File: src/rtl/uart_phy_if.sv
// Mailbox-side handshake bundle of uart_phy: TX byte offer and RX byte/error strobes.
// The mailbox uses the master modport, the PHY the slave modport.
interface uart_phy_if;
    logic       tx_en;
    logic [7:0] tx_data;
    logic       tx_ready;
    logic       tx_busy;
    logic [7:0] rx_data;
    logic       rx_ready;
    logic       rx_ferr;

    modport master (
        output tx_en, tx_data,
        input  tx_ready, tx_busy, rx_data, rx_ready, rx_ferr
    );

    modport slave (
        input  tx_en, tx_data,
        output tx_ready, tx_busy, rx_data, rx_ready, rx_ferr
    );
endinterface

File: src/rtl/uart_phy.sv
// 8N1 UART transceiver with a one-byte TX holding register and an independent RX deserialiser.
// Optional build macro UART_PHY_MAJORITY_EN: 3-sample majority vote per RX bit (needs CLKS_PER_BIT >= 6).
module uart_phy #(
    parameter int unsigned CLKS_PER_BIT = 217
) (
    input  logic       clk,
    input  logic       rst_n,
    uart_phy_if.slave  mbox,
    output logic       txd,
    input  logic       rxd
);
    localparam logic [15:0] CNT_LAST = 16'(CLKS_PER_BIT - 1);
    localparam logic [15:0] CNT_HALF = 16'(CLKS_PER_BIT / 2);

    typedef enum logic [1:0] {
        TX_IDLE = 2'd0, TX_START = 2'd1, TX_DATA = 2'd2, TX_STOP = 2'd3
    } tx_state_t;

    typedef enum logic [2:0] {
        RX_IDLE = 3'd0, RX_START = 3'd1, RX_DATA = 3'd2, RX_STOP = 3'd3, RX_WAITHI = 3'd4
    } rx_state_t;

    tx_state_t   tx_state_r, tx_state_next_s;
    logic [15:0] tx_cnt_r, tx_cnt_next_s;
    logic [2:0]  tx_bit_r, tx_bit_next_s;
    logic [7:0]  tx_shift_r, tx_shift_next_s;
    logic [7:0]  hold_r;
    logic        tx_ready_r, tx_ready_next_s;
    logic        tx_busy_r, tx_busy_s;
    logic        txd_r, txd_s;
    logic        tx_load_s;
    logic        tx_done_s;

    rx_state_t   rx_state_r, rx_state_next_s;
    logic [15:0] rx_cnt_r, rx_cnt_next_s;
    logic [2:0]  rx_bit_r, rx_bit_next_s;
    logic [7:0]  rx_shift_r, rx_shift_next_s;
    logic [7:0]  rx_data_r;
    logic        rx_ready_r, rx_ready_s;
    logic        rx_ferr_r, rx_ferr_s;
    logic        rx_meta_r, rxs_r;
    logic        rx_done_s;
    logic        rx_smp_s, rx_bit_s, rx_is_stop_s;

    assign tx_done_s = (tx_cnt_r == CNT_LAST);
    assign rx_done_s = (rx_cnt_r == CNT_LAST);

    // TX next state; a load moves the holding byte into the shifter on entry to START
    always_comb begin
        tx_state_next_s = tx_state_r;
        tx_load_s       = 1'b0;
        case (tx_state_r)
            TX_IDLE: begin
                if (!tx_ready_r) begin
                    tx_state_next_s = TX_START;
                    tx_load_s       = 1'b1;
                end else begin
                    tx_state_next_s = TX_IDLE;
                end
            end
            TX_START: begin
                if (tx_done_s) tx_state_next_s = TX_DATA;
                else           tx_state_next_s = TX_START;
            end
            TX_DATA: begin
                if (tx_done_s && (tx_bit_r == 3'd7)) tx_state_next_s = TX_STOP;
                else                                 tx_state_next_s = TX_DATA;
            end
            TX_STOP: begin
                if (tx_done_s && !tx_ready_r) begin
                    tx_state_next_s = TX_START;
                    tx_load_s       = 1'b1;
                end else if (tx_done_s) begin
                    tx_state_next_s = TX_IDLE;
                end else begin
                    tx_state_next_s = TX_STOP;
                end
            end
            default: tx_state_next_s = TX_IDLE;
        endcase
    end

    // TX datapath next values: bit timer, bit index, shifter, holding-register flag
    always_comb begin
        tx_cnt_next_s   = 16'd0;
        tx_bit_next_s   = tx_bit_r;
        tx_shift_next_s = tx_shift_r;
        tx_ready_next_s = tx_ready_r;
        if (tx_load_s) begin
            tx_shift_next_s = hold_r;
            tx_bit_next_s   = 3'd0;
            tx_ready_next_s = 1'b1;
        end else if (tx_state_r != TX_IDLE) begin
            tx_cnt_next_s = tx_done_s ? 16'd0 : (tx_cnt_r + 16'd1);
            if ((tx_state_r == TX_DATA) && tx_done_s) begin
                tx_shift_next_s = {1'b0, tx_shift_r[7:1]};
                tx_bit_next_s   = tx_bit_r + 3'd1;
            end else begin
                tx_shift_next_s = tx_shift_r;
            end
        end else begin
            tx_cnt_next_s = 16'd0;
        end
        if (!tx_load_s && mbox.tx_en && tx_ready_r) begin
            tx_ready_next_s = 1'b0;
        end else begin
            tx_ready_next_s = tx_ready_next_s;
        end
    end

    // TX outputs decoded from the next state so txd/tx_busy change on the transition edge
    always_comb begin
        txd_s     = 1'b1;
        tx_busy_s = (tx_state_next_s != TX_IDLE);
        case (tx_state_next_s)
            TX_START: txd_s = 1'b0;
            TX_DATA:  txd_s = tx_shift_next_s[0];
            TX_STOP:  txd_s = 1'b1;
            TX_IDLE:  txd_s = 1'b1;
            default:  txd_s = 1'b1;
        endcase
    end

    // TX state register
    always_ff @(posedge clk or negedge rst_n) begin
        if (!rst_n) tx_state_r <= TX_IDLE;
        else        tx_state_r <= tx_state_next_s;
    end

    // TX datapath and registered outputs
    always_ff @(posedge clk or negedge rst_n) begin
        if (!rst_n) begin
            tx_cnt_r   <= 16'd0;
            tx_bit_r   <= 3'd0;
            tx_shift_r <= 8'h00;
            hold_r     <= 8'h00;
            tx_ready_r <= 1'b1;
            tx_busy_r  <= 1'b0;
            txd_r      <= 1'b1;
        end else begin
            tx_cnt_r   <= tx_cnt_next_s;
            tx_bit_r   <= tx_bit_next_s;
            tx_shift_r <= tx_shift_next_s;
            tx_ready_r <= tx_ready_next_s;
            tx_busy_r  <= tx_busy_s;
            txd_r      <= txd_s;
            if (mbox.tx_en && tx_ready_r) hold_r <= mbox.tx_data;
        end
    end

    // rxd synchroniser; idles high so reset does not look like a start bit
    always_ff @(posedge clk or negedge rst_n) begin
        if (!rst_n) begin
            rx_meta_r <= 1'b1;
            rxs_r     <= 1'b1;
        end else begin
            rx_meta_r <= rxd;
            rxs_r     <= rx_meta_r;
        end
    end

`ifdef UART_PHY_MAJORITY_EN
    localparam logic [15:0] CNT_PRE = 16'(CLKS_PER_BIT - 2);

    function automatic logic maj3(input logic a, input logic b, input logic c);
        return (a & b) | (a & c) | (b & c);
    endfunction

    logic rx_s0_r, rx_s1_r, rx_pend_r, rx_pend_stop_r;

    // Capture the two pre-boundary samples; the vote completes on the following count 0
    always_ff @(posedge clk or negedge rst_n) begin
        if (!rst_n) begin
            rx_s0_r        <= 1'b0;
            rx_s1_r        <= 1'b0;
            rx_pend_r      <= 1'b0;
            rx_pend_stop_r <= 1'b0;
        end else begin
            if (((rx_state_r == RX_DATA) || (rx_state_r == RX_STOP)) && (rx_cnt_r == CNT_PRE))
                rx_s0_r <= rxs_r;
            rx_pend_r      <= ((rx_state_r == RX_DATA) || (rx_state_r == RX_STOP)) && rx_done_s;
            rx_pend_stop_r <= (rx_state_r == RX_STOP) && rx_done_s;
            if (((rx_state_r == RX_DATA) || (rx_state_r == RX_STOP)) && rx_done_s)
                rx_s1_r <= rxs_r;
        end
    end

    assign rx_smp_s     = rx_pend_r;
    assign rx_bit_s     = maj3(rx_s0_r, rx_s1_r, rxs_r);
    assign rx_is_stop_s = rx_pend_stop_r;
`else
    assign rx_smp_s     = ((rx_state_r == RX_DATA) || (rx_state_r == RX_STOP)) && rx_done_s;
    assign rx_bit_s     = rxs_r;
    assign rx_is_stop_s = (rx_state_r == RX_STOP);
`endif

    // RX next state and bit timer
    always_comb begin
        rx_state_next_s = rx_state_r;
        rx_cnt_next_s   = 16'd0;
        rx_bit_next_s   = rx_bit_r;
        case (rx_state_r)
            RX_IDLE: begin
                if (!rxs_r) rx_state_next_s = RX_START;
                else        rx_state_next_s = RX_IDLE;
            end
            RX_START: begin
                if (rx_cnt_r == CNT_HALF) rx_state_next_s = rxs_r ? RX_IDLE : RX_DATA;
                else                      rx_cnt_next_s   = rx_cnt_r + 16'd1;
            end
            RX_DATA: begin
                if (rx_done_s) begin
                    rx_bit_next_s = rx_bit_r + 3'd1;
                    if (rx_bit_r == 3'd7) rx_state_next_s = RX_STOP;
                    else                  rx_state_next_s = RX_DATA;
                end else begin
                    rx_cnt_next_s = rx_cnt_r + 16'd1;
                end
            end
            RX_STOP: begin
                if (rx_done_s) rx_state_next_s = RX_WAITHI;
                else           rx_cnt_next_s   = rx_cnt_r + 16'd1;
            end
            RX_WAITHI: begin
                if (rxs_r) rx_state_next_s = RX_IDLE;
                else       rx_state_next_s = RX_WAITHI;
            end
            default: rx_state_next_s = RX_IDLE;
        endcase
    end

    // RX outputs: data bits shift in from the top, stop sample decides ready vs framing error
    always_comb begin
        rx_shift_next_s = rx_shift_r;
        rx_ready_s      = rx_smp_s && rx_is_stop_s && rx_bit_s;
        rx_ferr_s       = rx_smp_s && rx_is_stop_s && !rx_bit_s;
        if (rx_smp_s && !rx_is_stop_s) rx_shift_next_s = {rx_bit_s, rx_shift_r[7:1]};
        else                           rx_shift_next_s = rx_shift_r;
    end

    // RX state register
    always_ff @(posedge clk or negedge rst_n) begin
        if (!rst_n) rx_state_r <= RX_IDLE;
        else        rx_state_r <= rx_state_next_s;
    end

    // RX datapath and registered strobes
    always_ff @(posedge clk or negedge rst_n) begin
        if (!rst_n) begin
            rx_cnt_r   <= 16'd0;
            rx_bit_r   <= 3'd0;
            rx_shift_r <= 8'h00;
            rx_data_r  <= 8'h00;
            rx_ready_r <= 1'b0;
            rx_ferr_r  <= 1'b0;
        end else begin
            rx_cnt_r   <= rx_cnt_next_s;
            rx_bit_r   <= rx_bit_next_s;
            rx_shift_r <= rx_shift_next_s;
            rx_ready_r <= rx_ready_s;
            rx_ferr_r  <= rx_ferr_s;
            if (rx_ready_s) rx_data_r <= rx_shift_r;
        end
    end

    assign txd           = txd_r;
    assign mbox.tx_ready = tx_ready_r;
    assign mbox.tx_busy  = tx_busy_r;
    assign mbox.rx_data  = rx_data_r;
    assign mbox.rx_ready = rx_ready_r;
    assign mbox.rx_ferr  = rx_ferr_r;
endmodule

File: src/flat_wrapper.sv
// flat-port wrapper written by rule: the top's interface ports become plain ports
module uart_phy_flat 
#(
    parameter int unsigned CLKS_PER_BIT = 217
)
  (clk, rst_n, txd, rxd, mbox_tx_en, mbox_tx_data, mbox_tx_ready, mbox_tx_busy, mbox_rx_data, mbox_rx_ready, mbox_rx_ferr);
  uart_phy_if mbox_i ();
  input  logic clk;
  input  logic rst_n;
  output logic txd;
  input  logic rxd;
  input wire logic [$bits(mbox_i.tx_en)-1:0] mbox_tx_en;
  input wire logic [$bits(mbox_i.tx_data)-1:0] mbox_tx_data;
  output wire logic [$bits(mbox_i.tx_ready)-1:0] mbox_tx_ready;
  output wire logic [$bits(mbox_i.tx_busy)-1:0] mbox_tx_busy;
  output wire logic [$bits(mbox_i.rx_data)-1:0] mbox_rx_data;
  output wire logic [$bits(mbox_i.rx_ready)-1:0] mbox_rx_ready;
  output wire logic [$bits(mbox_i.rx_ferr)-1:0] mbox_rx_ferr;
  assign mbox_i.tx_en = mbox_tx_en;
  assign mbox_i.tx_data = mbox_tx_data;
  assign mbox_tx_ready = mbox_i.tx_ready;
  assign mbox_tx_busy = mbox_i.tx_busy;
  assign mbox_rx_data = mbox_i.rx_data;
  assign mbox_rx_ready = mbox_i.rx_ready;
  assign mbox_rx_ferr = mbox_i.rx_ferr;
  uart_phy #(.CLKS_PER_BIT(CLKS_PER_BIT)) u_core (.clk(clk), .rst_n(rst_n), .mbox(mbox_i), .txd(txd), .rxd(rxd));
endmodule
File: config.mk
export PLATFORM = ihp-sg13g2
export DESIGN_NAME = uart_phy_flat
export DESIGN_NICKNAME = d
export VERILOG_FILES = /design/src/rtl/uart_phy_if.sv /design/src/rtl/uart_phy.sv /design/src/flat_wrapper.sv
export SDC_FILE = /design/constraint.sdc
export NUM_CORES = 1
export LEC_CHECK = 0
export BUFFER_PORTS_ARGS = -buffer_cell sg13g2_buf_4
export CORE_MARGIN = 18
export CORE_UTILIZATION = 50
export DETAILED_ROUTE_END_ITERATION = 10
export GPL_TIMING_DRIVEN = 0
export PLACE_DENSITY = 0.75
export REMOVE_ABC_BUFFERS = 1
export SETUP_SLACK_MARGIN = 0.4
export SLEW_MARGIN = 5
export SYNTH_ARGS = -nofsm -noshare
export SYNTH_HDL_FRONTEND = slang
export SYNTH_SLANG_ARGS = --single-unit
File: constraint.sdc
create_clock -name clk -period 3.3 [get_ports clk]
set_clock_uncertainty 0.2 [all_clocks]
set_input_delay 0.165 -clock clk [delete_from_list [all_inputs] [get_ports clk]]
set_output_delay 0.165 -clock clk [all_outputs]
set_load 0.05 [all_outputs]
==> flow_summary_export.csv, run 1 <==
group,metric,value,unit
synthesis,yosys-top-cells-area,"dfrbpq_1, mux2_1, nor2_1, xor2_1, xnor2_1",
worst_setup_path,critical_path_class,"flop to flop",
clock_network,h-tree-depth,4,
detailed_routing,antenna_left,0,
synthesis,ys_ff_latch,82,
sta,setup_viol,0,
clock_network,post-cts-setup-buffer-count,0,
finish,fin_cells,411,
synthesis,synth.avg_cell_area,20.3,um^2
worst_setup_path,ff2ff_path_depth,6,
pwr,power.internal,0.00183,W
detailed_routing,vias,2475,
worst_setup_path,reg2reg_slack,1330,ps
pwr,leakagePower,378,nW
floorplanning,num_rows,30,
sta,timing.fmax,507,MHz
pwr,p_clk_share,29.0,%
placement,placed_cells,369,
clock_network,cts_made_buffers,17,
synthesis,synth_most_common_cell,"dfrbpq_1",
pwr,ir_worst_vdd,5060,uV
sta,rsz0062_at_grt,"no",
worst_setup_path,startpoint_type,"flop",
floorplanning,io_pins,25,
finish,nFillCells,644,
worst_hold_path,hp-class,"flop to flop",
sta,period_share,59.7,%
pwr,switching_share,16.4,%
worst_setup_path,setup.worst_path.start,"u_core.rx_cnt_r[8]$_DFF_PN0_",
worst_setup_path,crit_end,"u_core.mbox.rx_data[2]$_DFFE_PN0P_",
worst_setup_path,critPathMaxStageDelay,370,ps
clock_network,cts_tree,"built",
placement,port-buffer-count,24,
detailed_routing,dr.pass1.iters,4,
status,status,"complete, but fails checks",
synthesis,ys_types,29,
finish,antenna_cells,0,
synthesis,synth_top_area_share,60.3,%
pwr,seqPwrFrac,65.1,%
pwr,switching_power,0.000359,W
clock_network,clock_path_buffers,2,
detailed_routing,drt_iter0_markers,110,
clock_network,clkTransAtPathRegs,30,ps
clock_network,post_cts_resized,0,
sta,drv_fanout,1,
clock_network,cts-root-buf,"buf_4",
sta,drv_slew,0,
floorplanning,die_h,151,um
worst_setup_path,crit_required,3310,ps
floorplanning,fp.coreArea,13000,um^2
floorplanning,die_area,22900,um^2
detailed_routing,routed_wl,9260,um
sta,tns,0,ps
sta,slew_headroom,81.3,%
floorplanning,fp.dieW,151,um
detailed_routing,wl_per_cell,22.5,um
clock_network,cts.sinks,82,
detailed_routing,drcViolationCount,0,
placement,gp_congestion,0.478,
worst_setup_path,rr_endpoint,"u_core.mbox.rx_data[2]$_DFFE_PN0P_",
worst_setup_path,setup.worst_path.end_class,"flop",
floorplanning,taps,0,
global_routing,grt_pass1_vias,2613,
sta,min_period,1970,ps
placement,post-dp-hpwl,6600,um
worst_setup_path,slowest_stage,"nor3_2",
synthesis,synth_area,6660,um^2
clock_network,clkLatencyLatePin,330,ps
finish,finalNetCount,411,
floorplanning,start_util,51.2,%
synthesis,synth_top_area_cell,"dfrbpq_1",
clock_network,hold_buffers,11,
worst_setup_path,cp_data_arrival_time,1980,ps
global_routing,antenna_found_initial,0,
global_routing,grt_pass1_wl,15900,um
global_routing,grt_usage,5.94,%
sta,hold_slack,82.6,ps
status,violations,"max-fanout violations",
synthesis,yosys_warnings,1,
worst_setup_path,cp_max_fo,8,
pwr,p_per_area,282,nW/um^2
worst_setup_path,r2r-start,"u_core.rx_cnt_r[8]$_DFF_PN0_",
sta,hold_viol_final,0,
global_routing,grt_max_degree,17,
finish,drive_gt1_share,11.2,%
sta,tightest_slew,470,ps
synthesis,synth-main-ff-cell,"dfrbpq_1",
finish,syn2layout_area_growth,16.6,%
synthesis,ys_seq_area_share,60.3,%
synthesis,syn_inst,328,
synthesis,yosys-top-cells-count,"dfrbpq_1, nor2_1, mux2_1, inv_1, xor2_1",
job,max_cap_violations,0,
worst_setup_path,crit_chain,"buf_1 > or4_1 > nor4_2 > nand3_1 > nor3_2 > mux2_1",
global_routing,grt.overflow.total,0,
detailed_routing,via_per_inst,6.02,
pwr,combPwrFrac,5.9,%
[through the flow]
stage               setup slack [ps]  cell area (um^2)  power, W  util [%]
finish                          1330              7760   0.00219      59.7
global route                    1150              7760   0.00227      59.7
CTS                             1330              7760   0.00221      59.7
detailed placement              1340              7110   0.00156      54.7
global placement                1400              6930   0.00155      53.3
floorplan                       1660              6580   0.00151         -
[layout by cell type (no fill, tap or decap)]
master	count
nor2_1	45
inv_1	34
and3_1	3
nand4_1	7
dlygate4sd3_1	11
nor4_1	3
xor2_1	18
nor3_1	9
nand2_1	17
dfrbpq_1	82
and2_1	5
mux2_1	27
nor4_2	3
and4_1	4
nor2b_1	3
or2_1	3
buf_4	25
a22oi_1	7
and4_2	1
a221oi_1	2
nand2b_1	4
o21ai_1	13
or3_1	3
or4_1	2
buf_8	16
a21oi_1	6
buf_1	25
a21o_1	2
nor3_2	1
xnor2_1	17
nand3_1	13
[cell type report]
| class | instances | area, um^2 | share of cell area (%) |
|---|---|---|---|
| sequential | 82 | 4020 | 51.8 |
| multi-input combinational | 218 | 2460 | 31.7 |
| timing repair buffer | 60 | 709 | 9.14 |
| clock buffer | 17 | 392 | 5.05 |
| inverter | 20 | 109 | 1.40 |
| clock inverter | 14 | 76.2 | 0.982 |
[registers in the layout (all words and copies together) (netlist names), 2 cells and up]
| name | flops |
|---|---|
| u_core.rx_cnt_r | 16 |
| u_core.tx_cnt_r | 16 |
| u_core.hold_r | 8 |
| u_core.mbox.rx_data | 8 |
| u_core.rx_shift_r | 8 |
| u_core.tx_shift_r | 8 |
| u_core.rx_bit_r | 3 |
| u_core.rx_state_r | 3 |
| u_core.tx_bit_r | 3 |
| u_core.tx_state_r | 2 |
[kinds of logic after synthesis]
family,share of synthesized area [%]
compound gates,4.55
xor+xnor,7.63
buf+inv,2.75
flops,60.3
mux,7.36
simple gates,17.4
[power by group through the flow]
stage                     clock (W)  combinational [W]  sequential [W]
after floorplan                   0          0.0000783         0.00143
after detailed placement          0           0.000122         0.00144
final                      0.000636           0.000129         0.00143
after global placement            0           0.000112         0.00144
after CTS                  0.000652           0.000131         0.00143
after global routing       0.000697           0.000146         0.00143
[critical path, delay by kind of cell, from the launching register on]
family | cells | cell delay, ps
and+or+nand+nor | 4 | 1080
DFF | 1 | 180
buffers and inverters | 1 | 140
muxes | 1 | 250
[worst min-delay path by stage]
| stage | cells after the start | slack, ps | endpoint | from |
|---|---|---|---|---|
| after floorplan | 0 | -20 | u_core.rx_bit_s$_DFF_PN1_ | u_core.rx_meta_r$_DFF_PN1_ |
| after global placement | 0 | -10 | u_core.rx_bit_s$_DFF_PN1_ | u_core.rx_meta_r$_DFF_PN1_ |
| after detailed placement | 0 | -10 | u_core.rx_bit_s$_DFF_PN1_ | u_core.rx_meta_r$_DFF_PN1_ |
| after CTS | 1 | 80 | u_core.rx_bit_r[2]$_DFFE_PN0P_ | u_core.rx_bit_r[2]$_DFFE_PN0P_ |
| after global routing | 1 | 90 | u_core.rx_bit_r[2]$_DFFE_PN0P_ | u_core.rx_bit_r[2]$_DFFE_PN0P_ |
| final | 1 | 80 | u_core.rx_bit_r[2]$_DFFE_PN0P_ | u_core.rx_bit_r[2]$_DFFE_PN0P_ |
[routing by layer]
| metal | wire (um) | share of wire [%] | GRT usage, % |
|---|---|---|---|
| Metal5 | 11 | 0.12 | 0 |
| Metal4 | 108 | 1.2 | 0 |
| Metal3 | 3930 | 42 | 8.51 |
| Metal2 | 5210 | 56 | 16.2 |
Note: power is estimated with default switching activity, not from simulation.
==> run 2: changes to the inputs <==
Clock period 3.3 ns to 2 ns, I/O delays scaled along.
==> run 2 against run 1 <==
Compared with the run above:
- the run still ends with max-fanout violations unresolved
- register-to-register slack worse by 900 ps
- final area up 3.2%
- wire length up 4.9%
- combinational power up 84%
- first-iteration DRC count up 17%
==> flow_summary_export.csv, run 2 (same netlist as run 1, synthesis figures left out) <==
group,metric,value,unit
status,status,"complete, but fails checks",
status,violations,"max-fanout violations",
worst_setup_path,setup.worst_path.end_class,"flop",
detailed_routing,dr.pass1.iters,4,
sta,drv_fanout,1,
detailed_routing,wl_per_cell,22.6,um
worst_setup_path,critical_path_class,"flop to flop",
clock_network,clkTransAtPathRegs,30,ps
sta,rsz0062_at_grt,"yes",
floorplanning,fp.dieW,151,um
clock_network,cts-root-buf,"buf_4",
finish,layout_commonest_cell,"dfrbpq_1",
global_routing,grt_pass1_vias,2656,
floorplanning,num_rows,30,
sta,hold_viol_final,0,
pwr,p_per_area,456,nW/um^2
placement,post-dp-hpwl,6600,um
finish,finalNetCount,430,
job,max_cap_violations,0,
sta,period_share,78.6,%
sta,min_period,1570,ps
detailed_routing,antenna_left,0,
worst_setup_path,cp_data_arrival_time,1590,ps
detailed_routing,drcViolationCount,0,
floorplanning,die_area,22900,um^2
pwr,ir_worst_vdd,8380,uV
clock_network,cts_tree,"built",
floorplanning,die_h,151,um
finish,drive_gt1_share,15.8,%
finish,reg.largest.list,"u_core.rx_cnt_r x16, u_core.tx_cnt_r x16",
clock_network,h-tree-depth,4,
global_routing,antenna_found_initial,0,
sta,drv_slew,0,
worst_setup_path,reg2reg_slack,430,ps
detailed_routing,via_per_inst,6.00,
sta,slew_headroom,81.3,%
sta,hold_slack,54.7,ps
finish,fin_cells,430,
sta,tightest_slew,470,ps
clock_network,clkLatencyLatePin,340,ps
worst_setup_path,crit_required,2020,ps
clock_network,cts_made_buffers,17,
worst_setup_path,cp_max_fo,5,
pwr,leakagePower,366,nW
floorplanning,start_util,51.2,%
floorplanning,io_pins,25,
detailed_routing,vias,2582,
worst_hold_path,hp-class,"input port to flop",
placement,port-buffer-count,24,
placement,placed_cells,369,
sta,setup_viol,0,
global_routing,grt_max_degree,17,
placement,gp_congestion,0.478,
pwr,finalPower,0.00365,W
clock_network,cts.sinks,82,
global_routing,grt.overflow.total,0,
global_routing,grt_pass1_wl,16200,um
clock_network,clock_path_buffers,2,
worst_setup_path,startpoint_type,"flop",
detailed_routing,routed_wl,9720,um
finish,syn2layout_area_growth,20.3,%
floorplanning,fp.coreArea,13000,um^2
sta,timing.fmax,636,MHz
floorplanning,taps,0,
global_routing,grt_usage,6.06,%
finish,antenna_cells,0,
detailed_routing,drt_iter0_markers,129,
finish,nFillCells,632,
finish,final_cell_mix,"dfrbpq_1, nor2_1, buf_1",
sta,tns,0,ps
[run 2: final cells by class]
class                           count  area (um^2)  share of cell area (%)
Multi-Input combinational cell    218         2510                    31.3
Clock buffer                       17          392                    4.89
Clock inverter                     14         76.2                   0.952
Inverter                           20          109                    1.36
Sequential cell                    82         4030                    50.3
Timing Repair Buffer               79          896                    11.2
[run 2: worst max-delay path: stages (launching register included)]
cell,delay [ps]
dfrbpq_1,220
nor4_2,180
nand4_1,150
buf_2,120
buf_1,70
buf_1,60
buf_1,100
a22oi_1,120
o21ai_1,110
or3_1,140
[run 2: worst paths after layout]
kind,startpoint,end,cells past startpoint
min in group asynchronous,rst_n,u_core.rx_cnt_r[3]$_DFF_PN0_,3
max in group asynchronous,rst_n,u_core.mbox.rx_data[4]$_DFFE_PN0P_,5
min reg2reg,u_core.rx_bit_r[2]$_DFFE_PN0P_,u_core.rx_bit_r[2]$_DFFE_PN0P_,1
max reg2reg,u_core.tx_cnt_r[1]$_DFF_PN0_,u_core.mbox.tx_busy$_DFF_PN0_,9
max,u_core.tx_cnt_r[1]$_DFF_PN0_,u_core.mbox.tx_busy$_DFF_PN0_,9
min,rxd,u_core.rx_meta_r$_DFF_PN1_,3
[run 2: per-stage QoR]
step / util, % / setup WS, ps / area [um^2]
2_1_floorplan: - / 358 / 6580
3_3_place_gp: 53.3 / 101 / 6930
3_5_place_dp: 54.7 / 37.4 / 7110
4_1_cts: 60.5 / 390 / 7870
5_1_grt: 61.6 / 334 / 8010
6_report: 61.6 / 427 / 8010
[run 2: what timing repair did]
item / in CTS / in global routing
pin swaps: 7 / 10
setup buffers: 10 / 9
endpoints found under the setup margin: 23 / 26
gates resized for setup: 7 / 14
hold buffers: 11 / 0
endpoints found under the hold margin: 11 / 0
[run 2: where the power goes]
part	internal (W)	switching, W	total, W
Combinational	0.000117	0.000121	0.000238
Sequential	0.00230	0.0000547	0.00236
Clock	0.000624	0.000433	0.00106
Total	0.00304	0.000609	0.00365
[run 2: per-layer routing]
layer   track usage [%]  up-vias  part of all wire [%]  routed length [um]
Metal1                -     1383                     -                   -
Metal2             16.7     1156                    57                5540
Metal3             8.56       43                    42                4040
Metal4                0        0                   1.4                 140
Metal5                0        -                     0                   0
